--- config.mk ---
export PLATFORM = ihp-sg13g2
export DESIGN_NAME = sr_bank_flat
export DESIGN_NICKNAME = d
export VERILOG_FILES = /design/src/rtl/sr_bank_if.sv /design/src/rtl/sr_bank.sv /design/src/flat_wrapper.sv
export SDC_FILE = /design/constraint.sdc
export NUM_CORES = 1
export LEC_CHECK = 0
export BUFFER_PORTS_ARGS = -buffer_cell sg13g2_buf_2
export CORE_ASPECT_RATIO = 0.75
export CORE_UTILIZATION = 35
export DETAILED_ROUTE_END_ITERATION = 8
export PLACE_DENSITY_LB_ADDON = 0.15
export SLEW_MARGIN = 10
export SYNTH_ARGS = -nofsm -noshare
export SYNTH_HDL_FRONTEND = slang
export SYNTH_SLANG_ARGS = --single-unit
export TNS_END_PERCENT = 50
--- constraint.sdc ---
create_clock -name clk -period 0.9 [get_ports clk]
set_clock_uncertainty 0.1 [all_clocks]
set_input_delay 0 -clock clk [delete_from_list [all_inputs] [get_ports clk]]
set_output_delay 0 -clock clk [all_outputs]
set_load 0.01 [all_outputs]
--- src/rtl/sr_bank_if.sv ---
// Bus bundle for sr_bank: control/request inputs and registered channel outputs.
// There is no valid/ready handshake here: e qualifies s/r each clock, and clr
// acts on every rising edge regardless of e.
interface sr_bank_if #(
    parameter int N  = 8,
    parameter int CW = 8
);
    logic          e;
    logic [N-1:0]  s;
    logic [N-1:0]  r;
    logic          clr;
    logic [N-1:0]  q;
    logic [N-1:0]  qn;
    logic [N-1:0]  conf;
    logic          err;
    logic [CW-1:0] cnt;

    modport master (output e, s, r, clr, input q, qn, conf, err, cnt);
    modport slave  (input e, s, r, clr, output q, qn, conf, err, cnt);
endinterface

--- src/rtl/sr_bank.sv ---
// sr_bank: N independent set/reset channels with conflict flags, a sticky
// error bit and a saturating conflict counter.
// Optional feature macro SR_BANK_TOGGLE_EN: s=r=1 toggles the channel (JK
// behaviour) and is not treated as a conflict.
module sr_bank #(
    parameter int           N    = 8,
    parameter int           PRIO = 0,
    parameter logic [N-1:0] INIT = {N{1'b0}},
    parameter int           CW   = 8
) (
    input logic      clk,
    input logic      rst,
    sr_bank_if.slave bus
);
    // Out-of-range priority codes fall back to reset-dominant.
    localparam int EFF_PRIO = (PRIO == 1 || PRIO == 2) ? PRIO : 0;
    localparam logic [CW-1:0] CNT_MAX = {CW{1'b1}};

    logic [N-1:0]  q_reg;
    logic [N-1:0]  conf_reg;
    logic          err_reg;
    logic [CW-1:0] cnt_reg;

    logic [N-1:0]  q_next;
    logic [N-1:0]  conf_next;
    logic          conflict;

    // Per-channel next state from the set/reset pair.
    always_comb begin
        q_next = q_reg;
        for (int i = 0; i < N; i++) begin
            case ({bus.s[i], bus.r[i]})
                2'b10:   q_next[i] = 1'b1;
                2'b01:   q_next[i] = 1'b0;
                2'b11: begin
`ifdef SR_BANK_TOGGLE_EN
                    q_next[i] = ~q_reg[i];
`else
                    if (EFF_PRIO == 1)
                        q_next[i] = 1'b1;
                    else if (EFF_PRIO == 2)
                        q_next[i] = q_reg[i];
                    else
                        q_next[i] = 1'b0;
`endif
                end
                default: q_next[i] = q_reg[i];
            endcase
        end
    end

    // Conflict detection; with toggling enabled s=r=1 is legal, not a conflict.
    always_comb begin
`ifdef SR_BANK_TOGGLE_EN
        conf_next = '0;
`else
        conf_next = bus.s & bus.r;
`endif
        conflict = bus.e && (conf_next != '0);
    end

    // Channel state and conflict flags advance only on enabled cycles.
    always_ff @(posedge clk or posedge rst) begin
        if (rst) begin
            q_reg    <= INIT;
            conf_reg <= '0;
        end else if (bus.e) begin
            q_reg    <= q_next;
            conf_reg <= conf_next;
        end
    end

    // Sticky error and saturating counter; clr wins over a same-cycle conflict
    // and also acts while e=0.
    always_ff @(posedge clk or posedge rst) begin
        if (rst) begin
            err_reg <= 1'b0;
            cnt_reg <= '0;
        end else if (bus.clr) begin
            err_reg <= 1'b0;
            cnt_reg <= '0;
        end else if (conflict) begin
            err_reg <= 1'b1;
            if (cnt_reg != CNT_MAX)
                cnt_reg <= cnt_reg + 1'b1;
        end
    end

    assign bus.q    = q_reg;
    assign bus.qn   = ~q_reg;
    assign bus.conf = conf_reg;
    assign bus.err  = err_reg;
    assign bus.cnt  = cnt_reg;
endmodule

--- src/flat_wrapper.sv ---
// flat-port wrapper written by rule: the top's interface ports become plain ports
module sr_bank_flat 
#(
    parameter int           N    = 8,
    parameter int           PRIO = 0,
    parameter logic [N-1:0] INIT = {N{1'b0}},
    parameter int           CW   = 8
)
  (clk, rst, bus_e, bus_s, bus_r, bus_clr, bus_q, bus_qn, bus_conf, bus_err, bus_cnt);
  sr_bank_if #(.N(N), .CW(CW)) bus_i ();
  input logic clk;
  input logic rst;
  input wire logic [$bits(bus_i.e)-1:0] bus_e;
  input wire logic [$bits(bus_i.s)-1:0] bus_s;
  input wire logic [$bits(bus_i.r)-1:0] bus_r;
  input wire logic [$bits(bus_i.clr)-1:0] bus_clr;
  output wire logic [$bits(bus_i.q)-1:0] bus_q;
  output wire logic [$bits(bus_i.qn)-1:0] bus_qn;
  output wire logic [$bits(bus_i.conf)-1:0] bus_conf;
  output wire logic [$bits(bus_i.err)-1:0] bus_err;
  output wire logic [$bits(bus_i.cnt)-1:0] bus_cnt;
  assign bus_i.e = bus_e;
  assign bus_i.s = bus_s;
  assign bus_i.r = bus_r;
  assign bus_i.clr = bus_clr;
  assign bus_q = bus_i.q;
  assign bus_qn = bus_i.qn;
  assign bus_conf = bus_i.conf;
  assign bus_err = bus_i.err;
  assign bus_cnt = bus_i.cnt;
  sr_bank #(.N(N), .PRIO(PRIO), .INIT(INIT), .CW(CW)) u_core (.clk(clk), .rst(rst), .bus(bus_i));
endmodule
### After elaboration in Yosys (flattened, before gate mapping)

Index checks and enable logic that the tools add are counted.

* logic and storage cells: 81
* register bits: 25
* output and inout port bits: 33
* input bits: 20

* reductions and logical operators: 29
* bitwise logic cells: 2
* multiplexer cells: 13
* $add $sub $neg: 1
* eq/ne operators: 25

Operator list (count)
* == test 2 bit, second input constant: 16
* two-way mux 8 bit: 3
* nonzero test 2 bit: 10
* AND reduction 2 bit: 9
* == test 2 x 1 -> 1 bit, second input constant: 8
* one-hot mux 1 bit (2 select lines): 8
* OR reduction 2 bit: 8
* adder 8 x 1 -> 8 bit, second input constant: 1
* AND 8 bit: 1
* inequality test 8 bit, second input constant: 1
* NOT 8 bit: 1
* nonzero test 8 bit: 1
* two-way mux 1 bit: 2
* logical AND 1 bit: 1

### Longest topological paths before layout

Gate-level depths: netlist of run 1.

* depth after elaboration: 5
* gate-level depth with buffers: 5
* gate-level depth less buffers: 4

### Worst setup path after synthesis of run 1

OpenSTA, ideal clock, no wires.

* kind: reg-to-reg
* from: reg u_core.cnt_reg[0] (netlist: u_core.bus.cnt[0])
* to: reg u_core.cnt_reg[4] (netlist: u_core.bus.cnt[4])
* path buffers: 1
* required time: 682 ps
* stages on the path, launching flop included: 6
* period minus slack after synthesis: 991 ps
* path slack: -91 ps
* setup time: 118 ps
* arrival time: 773 ps
* cells stage by stage: dfrbpq_1 nand3_1 buf_4 nor3_2 nor4_1 mux2_1

* longest elaborated chain between the ends: 4
* elaborated cells on any way between the ends: 7
* classes of those cells: add/sub (1); eq/ne (1); mux (3); reduce/logical (2)

RTL lines
* from (decl): line sr_bank.sv:22 `logic [CW-1:0] cnt_reg;`
* from (signal assigned): line sr_bank.sv:85 `cnt_reg <= cnt_reg + 1'b1;`
* adder 8 x 1 -> 8 bit: line sr_bank.sv:85
* two-way mux 8 bit: line sr_bank.sv:84 `if (cnt_reg != CNT_MAX)`
* two-way mux 8 bit: line sr_bank.sv:82 `end else if (conflict) begin`
* two-way mux 8 bit: line sr_bank.sv:79 `end else if (bus.clr) begin`

Parallel ways exist; a longest one is shown, timed or not. The select of a mux whose other input is x is not followed.
A chain may end at the register's enable or synchronous reset.

### Worst setup path in the final report of run 1

* from: reg u_core.cnt_reg[6] (netlist: u_core.bus.cnt[6])
* to: reg u_core.cnt_reg[1] (netlist: u_core.bus.cnt[1])

* longest elaborated chain between the ends: 3

RTL lines (line)
* inequality test 8 bit: sr_bank.sv:84
* nonzero test 2 bit (no line)
* AND reduction 2 bit (no line)

Every way passes these cells.

==> impl_metrics.env, run 1 <==
export IMPL_antenna_cells=0
export IMPL_fillers=311
export IMPL_fanout_violations=0
export IMPL_power_switching_share_pct=18.1
export IMPL_power_frac_clock_pct=18.5
export IMPL_cap_violations=0
export IMPL_critPathMaxFanout=6
export IMPL_slew_headroom_pct=90.8
export IMPL_cts_made_buffers=5
export IMPL_finalWeightedCongestion=0.525
export IMPL_antenna_found_initial=0
export IMPL_ys_warn_count=1
export IMPL_min_period_ns=1.00
export IMPL_die_y_um=103
export IMPL_die_x_um=126
export IMPL_ys_ff_latch=25
export IMPL_cts_tree="built"
export IMPL_power_switching_w=0.000439
export IMPL_rows=17
export IMPL_cts_root_buffer="buf_4"
export IMPL_clock_fmax_ghz=0.995
export IMPL_synth_fp_nets=151
export IMPL_finalHoldViolCount=0
export IMPL_status="finished, violations left"
export IMPL_die_area_um2=13100
export IMPL_ant_nets=0
export IMPL_ys_seq_area_share_pct=56.0
export IMPL_dp_cells=220
export IMPL_drtIter0Drc=70
export IMPL_synth_cell_types=17
export IMPL_grt_setup_unrepaired="yes"
export IMPL_drive_gt1_share_pct=31.3
export IMPL_synth_area_leaders="dfrbpq_1 56%, a22oi_1 6.0%, nand3_1 5.4%, mux2_1 5.0%, inv_1 4.7%"
export IMPL_p_leak_nw=176
export IMPL_worst_slew_pin_slew_ns=0.231
export IMPL_p_int_w=0.00199
export IMPL_worstPathRequired_ns=0.87
export IMPL_worstSkewPairLatency_ns=0.19
export IMPL_firstDrtPassIters=4
export IMPL_combPwrFrac_pct=15.2
export IMPL_grt_overflow=0
export IMPL_grt_max_degree=9
export IMPL_irDropWorstVdd_uv=9730
export IMPL_start_util_pct=37.5
export IMPL_synth_top_cell_area_share_pct=56.0
export IMPL_tns_ns=-0.646
export IMPL_netlist_instances=131
export IMPL_synth_cell_area_um2=2190
export IMPL_clkSinkCount=25
export IMPL_path_clk_slew_ns=0.05
export IMPL_drc=0
export IMPL_critPathCaptureType="flop"
export IMPL_final_instance_count_excl_fill=249
export IMPL_taps=0
export IMPL_post_route_period_util_pct=112
export IMPL_drv_slew=0
export IMPL_hold_path_class="input port to flop"
export IMPL_setup_viol=7
export IMPL_wl_um=5540
export IMPL_cts_buffer_depth=2
export IMPL_track_usage_pct=5.95
export IMPL_setup_ws_ns=-0.105
export IMPL_cellPowerDensity_nw_per_um2=707
export IMPL_port_buffers=52
export IMPL_critPathLaunchType="flop"
export IMPL_ioPinCount=53
export IMPL_num_vias=1310
export IMPL_design_core_area_um2=5830
export IMPL_wl_per_cell_um=22.3
export IMPL_via_per_inst=5.26
export IMPL_grt_pass1_vias=1374
export IMPL_violations="setup timing"
export IMPL_arrival_ns=0.98
export IMPL_synthToLayoutAreaGrowth_pct=57.4
export IMPL_avgSynthCellArea_um2=16.7
export IMPL_synth_top_cell_by_area="dfrbpq_1"
export IMPL_crit_type="flop to flop"
export IMPL_dp_hpwl_um=4270
export IMPL_nNetsFinal=268
export IMPL_cts_max_level=2
export IMPL_power_frac_seq_pct=66.3
export IMPL_grt_pass1_wl_um=8680
[cells by family (layout without fill, tap and decap cells)]
logic type | count (synthesis) | after routing | synth area share, %
mux | 6 | 6 | 4.98
buf+inv | 26 | 144 | 7.72
simple gates | 51 | 51 | 20.8
flops | 25 | 25 | 56.0
compound gates | 23 | 23 | 10.5
[stage by stage]
| step | utilization [%] | total power (W) | instance area [um^2] | worst slack, ns | hold WS (ns) |
|---|---|---|---|---|---|
| final | 59.0 | 0.00243 | 3440 | -0.105 | 0.0276 |
| after global placement | 50.9 | 0.00194 | 2970 | -0.0954 | 0.125 |
| after global routing | 59.0 | 0.00254 | 3440 | -0.134 | 0.0468 |
| after CTS | 59.0 | 0.00246 | 3440 | -0.0921 | 0.0243 |
| after floorplan | - | 0.00176 | 2210 | -0.0809 | -0.0170 |
| after detailed placement | 50.9 | 0.00196 | 2970 | -0.116 | 0.132 |
[critical path: stages (launching register included)]
cell	delay (ns)
dfrbpq_2	0.19
nand4_1	0.16
nor3_2	0.14
buf_8	0.11
nor3_2	0.04
mux2_1	0.14
[path summary, 6_finish.rpt]
| kind | start | to | slack (ns) | cells after the start |
|---|---|---|---|---|
| hold reg to reg | u_core.bus.err | u_core.bus.err | 0.19 | 2 |
| min in group asynchronous | rst | u_core.bus.cnt[4] | 0.11 | 2 |
| max in group asynchronous | rst | u_core.bus.q[1] | 0.39 | 3 |
| hold / removal | bus_e | u_core.bus.q[4] | 0.03 | 3 |
| setup reg to reg | u_core.bus.cnt[6] | u_core.bus.cnt[1] | -0.10 | 5 |
| setup / recovery | u_core.bus.cnt[6] | u_core.bus.cnt[1] | -0.10 | 5 |
[layout by cell type (no fill, tap or decap), types with 7 or more instances in the layout]
master / Yosys / final
dlygate4sd3_1: 0 / 18
o21ai_1: 8 / 8
nor2_1: 8 / 8
dfrbpq_1: 25 / 19
a22oi_1: 12 / 12
buf_2: 0 / 55
nand3_1: 13 / 13
nand2_1: 10 / 10
buf_1: 5 / 40
inv_1: 19 / 22
buf_4: 2 / 7
[power by group through the flow]
stage | clock (W) | combinational [W] | sequential [W]
2_1_floorplan | 0 | 0.000109 | 0.00165
3_3_place_gp | 0 | 0.000316 | 0.00163
3_5_place_dp | 0 | 0.000324 | 0.00163
4_1_cts | 0.000471 | 0.000372 | 0.00161
5_1_grt | 0.000514 | 0.000408 | 0.00162
6_report | 0.000451 | 0.000369 | 0.00161
[timing repair]
| item | in CTS | in global routing |
|---|---|---|
| endpoints found under the hold margin | 20 | 0 |
| endpoints found under the setup margin | 8 | 8 |
| pin swaps | 7 | 2 |
| hold buffers | 18 | 0 |
| gates resized for setup | 7 | 1 |
| setup buffers | 3 | 0 |
[cells in the mapped netlist]
cell / n
buf_4: 2
dfrbpq_1: 25
nor2_1: 8
nor3_1: 6
nor3_2: 1
o21ai_1: 8
nand2_1: 10
and4_1: 1
nor2b_1: 6
nand3_1: 13
nand4_1: 2
a21oi_1: 3
buf_1: 5
mux2_1: 6
a22oi_1: 12
inv_1: 19
nor4_1: 4
[layout make-up]
type | instances | area [um^2] | area share, %
clock buffers | 5 | 72.6 | 2.11
repair buffers | 117 | 1160 | 33.7
inverters | 19 | 103 | 3.00
clock inverters | 3 | 16.3 | 0.474
multi-input cells | 80 | 855 | 24.8
flip-flops and latches | 25 | 1240 | 35.9
[layer usage]
layer | track usage [%] | routed length (um) | up-vias
Metal1 | - | - | 708
Metal2 | 15.1 | 3080 | 586
Metal3 | 9.36 | 2430 | 16
Metal4 | 0 | 41 | 0
Metal5 | 0 | 0 | -
No activity file was read; power rests on OpenSTA's default activity.
==> inputs of run 2 (changes only) <==
--- a/config.mk
+++ b/config.mk
@@ -9,7 +9,6 @@
 export CORE_ASPECT_RATIO = 0.75
 export CORE_UTILIZATION = 35
 export DETAILED_ROUTE_END_ITERATION = 8
-export PLACE_DENSITY_LB_ADDON = 0.15
 export SLEW_MARGIN = 10
 export SYNTH_ARGS = -nofsm -noshare
 export SYNTH_HDL_FRONTEND = slang
==> run 2 against run 1 <==
The flow still finishes with violations (setup timing). Register-to-register slack about the same. Sequential cell count unchanged. Total power increased by 0.39%. Via count increased by 3.3%. Critical path depth increased by 1. Design area increased by 0.84%. Largest cell class unchanged. Highest routed layer unchanged.
==> impl_metrics.env, run 2 (synthesis results as in run 1) <==
export IMPL_status="finished, violations left"
export IMPL_violations="setup timing"
export IMPL_crit_type="flop to flop"
export IMPL_cpMostUsedCell="nor3_2"
export IMPL_cap_violations=0
export IMPL_ioPinCount=53
export IMPL_arrival_ns=1.00
export IMPL_path_clk_slew_ns=0.05
export IMPL_crit_chain="nand3_1 > buf_4 > nor3_2 > buf_8 > nor3_2 > mux2_1"
export IMPL_drc=0
export IMPL_drv_slew=0
export IMPL_power_frac_seq_pct=66.0
export IMPL_whs_ns=0.0337
export IMPL_tns_ns=-0.779
export IMPL_clock_fmax_ghz=0.984
export IMPL_wl_per_cell_um=23.4
export IMPL_worstPathRequired_ns=0.88
export IMPL_worst_slew_pin_slew_ns=0.220
export IMPL_via_per_inst=5.37
export IMPL_track_usage_pct=6.45
export IMPL_num_vias=1353
export IMPL_grt_setup_unrepaired="yes"
export IMPL_crit_slowest_cell="dfrbpq_2"
export IMPL_final_area_um2=3470
export IMPL_r2r_cells=6
export IMPL_cts_tree="built"
export IMPL_layout_commonest_cell="buf_2"
export IMPL_final_util_pct=59.5
export IMPL_ant_nets=0
export IMPL_setup_viol=8
export IMPL_wl_metal2_um=3660
export IMPL_drtIter0Drc=95
export IMPL_power_frac_clock_pct=18.7
export IMPL_start_util_pct=37.5
export IMPL_die_x_um=126
export IMPL_worstHoldPathCells=4
export IMPL_die_y_um=103
export IMPL_place_area_um2=2960
export IMPL_finalWeightedCongestion=0.494
export IMPL_slowest_delay_ns=0.19
export IMPL_cts_made_buffers=5
export IMPL_finalHoldViolCount=0
export IMPL_critPathCaptureType="flop"
export IMPL_hold_path_class="input port to flop"
export IMPL_power_switching_share_pct=18.5
export IMPL_grt_overflow=0
export IMPL_dp_cells=222
export IMPL_final_instance_count_excl_fill=252
export IMPL_nNetsFinal=271
export IMPL_cts_max_level=2
export IMPL_synthToLayoutAreaGrowth_pct=58.8
export IMPL_final_cell_mix="55 x buf_2, 45 x buf_1, 22 x inv_1"
export IMPL_wl_um=5890
export IMPL_p_leak_nw=170
export IMPL_die_area_um2=13100
export IMPL_power_switching_w=0.000451
export IMPL_design_core_area_um2=5830
export IMPL_grt_pass1_vias=1401
export IMPL_min_period_ns=1.02
export IMPL_port_buffers=52
export IMPL_grt_pass1_wl_um=9320
export IMPL_antenna_found_initial=0
export IMPL_metal4_length_um=172
export IMPL_critPathLaunchType="flop"
export IMPL_grt_max_degree=9
export IMPL_route_metal3_wl_um=2050
export IMPL_p_int_w=0.00199
export IMPL_firstDrtPassIters=4
export IMPL_slew_headroom_pct=91.2
export IMPL_cts_buffer_depth=2
export IMPL_cellPowerDensity_nw_per_um2=704
export IMPL_taps=0
export IMPL_routed_top_layer="Metal4"
export IMPL_dp_hpwl_um=4420
export IMPL_rows=17
export IMPL_combPwrFrac_pct=15.2
export IMPL_worstSkewPairLatency_ns=0.19
export IMPL_final_seq_area_um2=1240
export IMPL_fillers=320
export IMPL_multi_input_area_um2=885
export IMPL_setup_ws_ns=-0.116
export IMPL_drive_gt1_share_pct=31.7
export IMPL_post_route_period_util_pct=113
export IMPL_critPathMaxFanout=6
export IMPL_fanout_violations=0
export IMPL_antenna_cells=0
export IMPL_irDropWorstVdd_uv=7060
export IMPL_cts_root_buffer="buf_4"
export IMPL_clkSinkCount=25
## run 2: layer usage
metal   vias to the layer above  global-route usage (%)
Metal5                        -                       0
Metal4                        0                       0
Metal3                       30                    8.15
Metal2                      607                    19.1
Metal1                      716                       -
## run 2: per-stage QoR
step                      power (W)  setup slack [ns]
after global placement      0.00194            -0.120
after CTS                   0.00245           -0.0954
after global routing        0.00255            -0.152
after floorplan             0.00176           -0.0809
after detailed placement    0.00195            -0.152
final                       0.00244            -0.116
## run 2: timing repair
item | in CTS | in global routing
hold buffers | 17 | 1
pin swaps | 8 | 3
setup buffers | 2 | 2
hold endpoints to repair | 21 | 4
resized for setup | 5 | 8
setup endpoints to repair | 8 | 8
## run 2: cell type report
class / count / share of cell area, %
Timing Repair Buffer: 120 / 33.4
Sequential cell: 25 / 35.6
Clock inverter: 3 / 0.470
Clock buffer: 5 / 2.09
Multi-Input combinational cell: 80 / 25.5
Inverter: 19 / 2.98
## run 2: final timing paths
check	endpoint	slack [ns]	startpoint
setup / recovery	u_core.bus.cnt[2]	-0.12	u_core.bus.cnt[0]
hold / removal	u_core.bus.cnt[1]	0.03	bus_e
setup reg to reg	u_core.bus.cnt[2]	-0.12	u_core.bus.cnt[0]
hold reg to reg	u_core.bus.conf[4]	0.20	u_core.bus.conf[4]
max in group asynchronous	u_core.bus.q[1]	0.37	rst
min in group asynchronous	u_core.bus.cnt[6]	0.08	rst
## run 2: power by group through the flow
stage / registers (W) / logic (W) / clock network (W)
3_5_place_dp: 0.00163 / 0.000321 / 0
4_1_cts: 0.00161 / 0.000367 / 0.000472
6_report: 0.00161 / 0.000372 / 0.000458
3_3_place_gp: 0.00163 / 0.000310 / 0
2_1_floorplan: 0.00165 / 0.000109 / 0
5_1_grt: 0.00162 / 0.000411 / 0.000519
## run 2: worst max-delay path, delay by kind of cell (launching register included)
family	cells	cell delay [ns]
simple gates	3	0.24
flops	1	0.19
buf+inv	2	0.22
mux	1	0.14
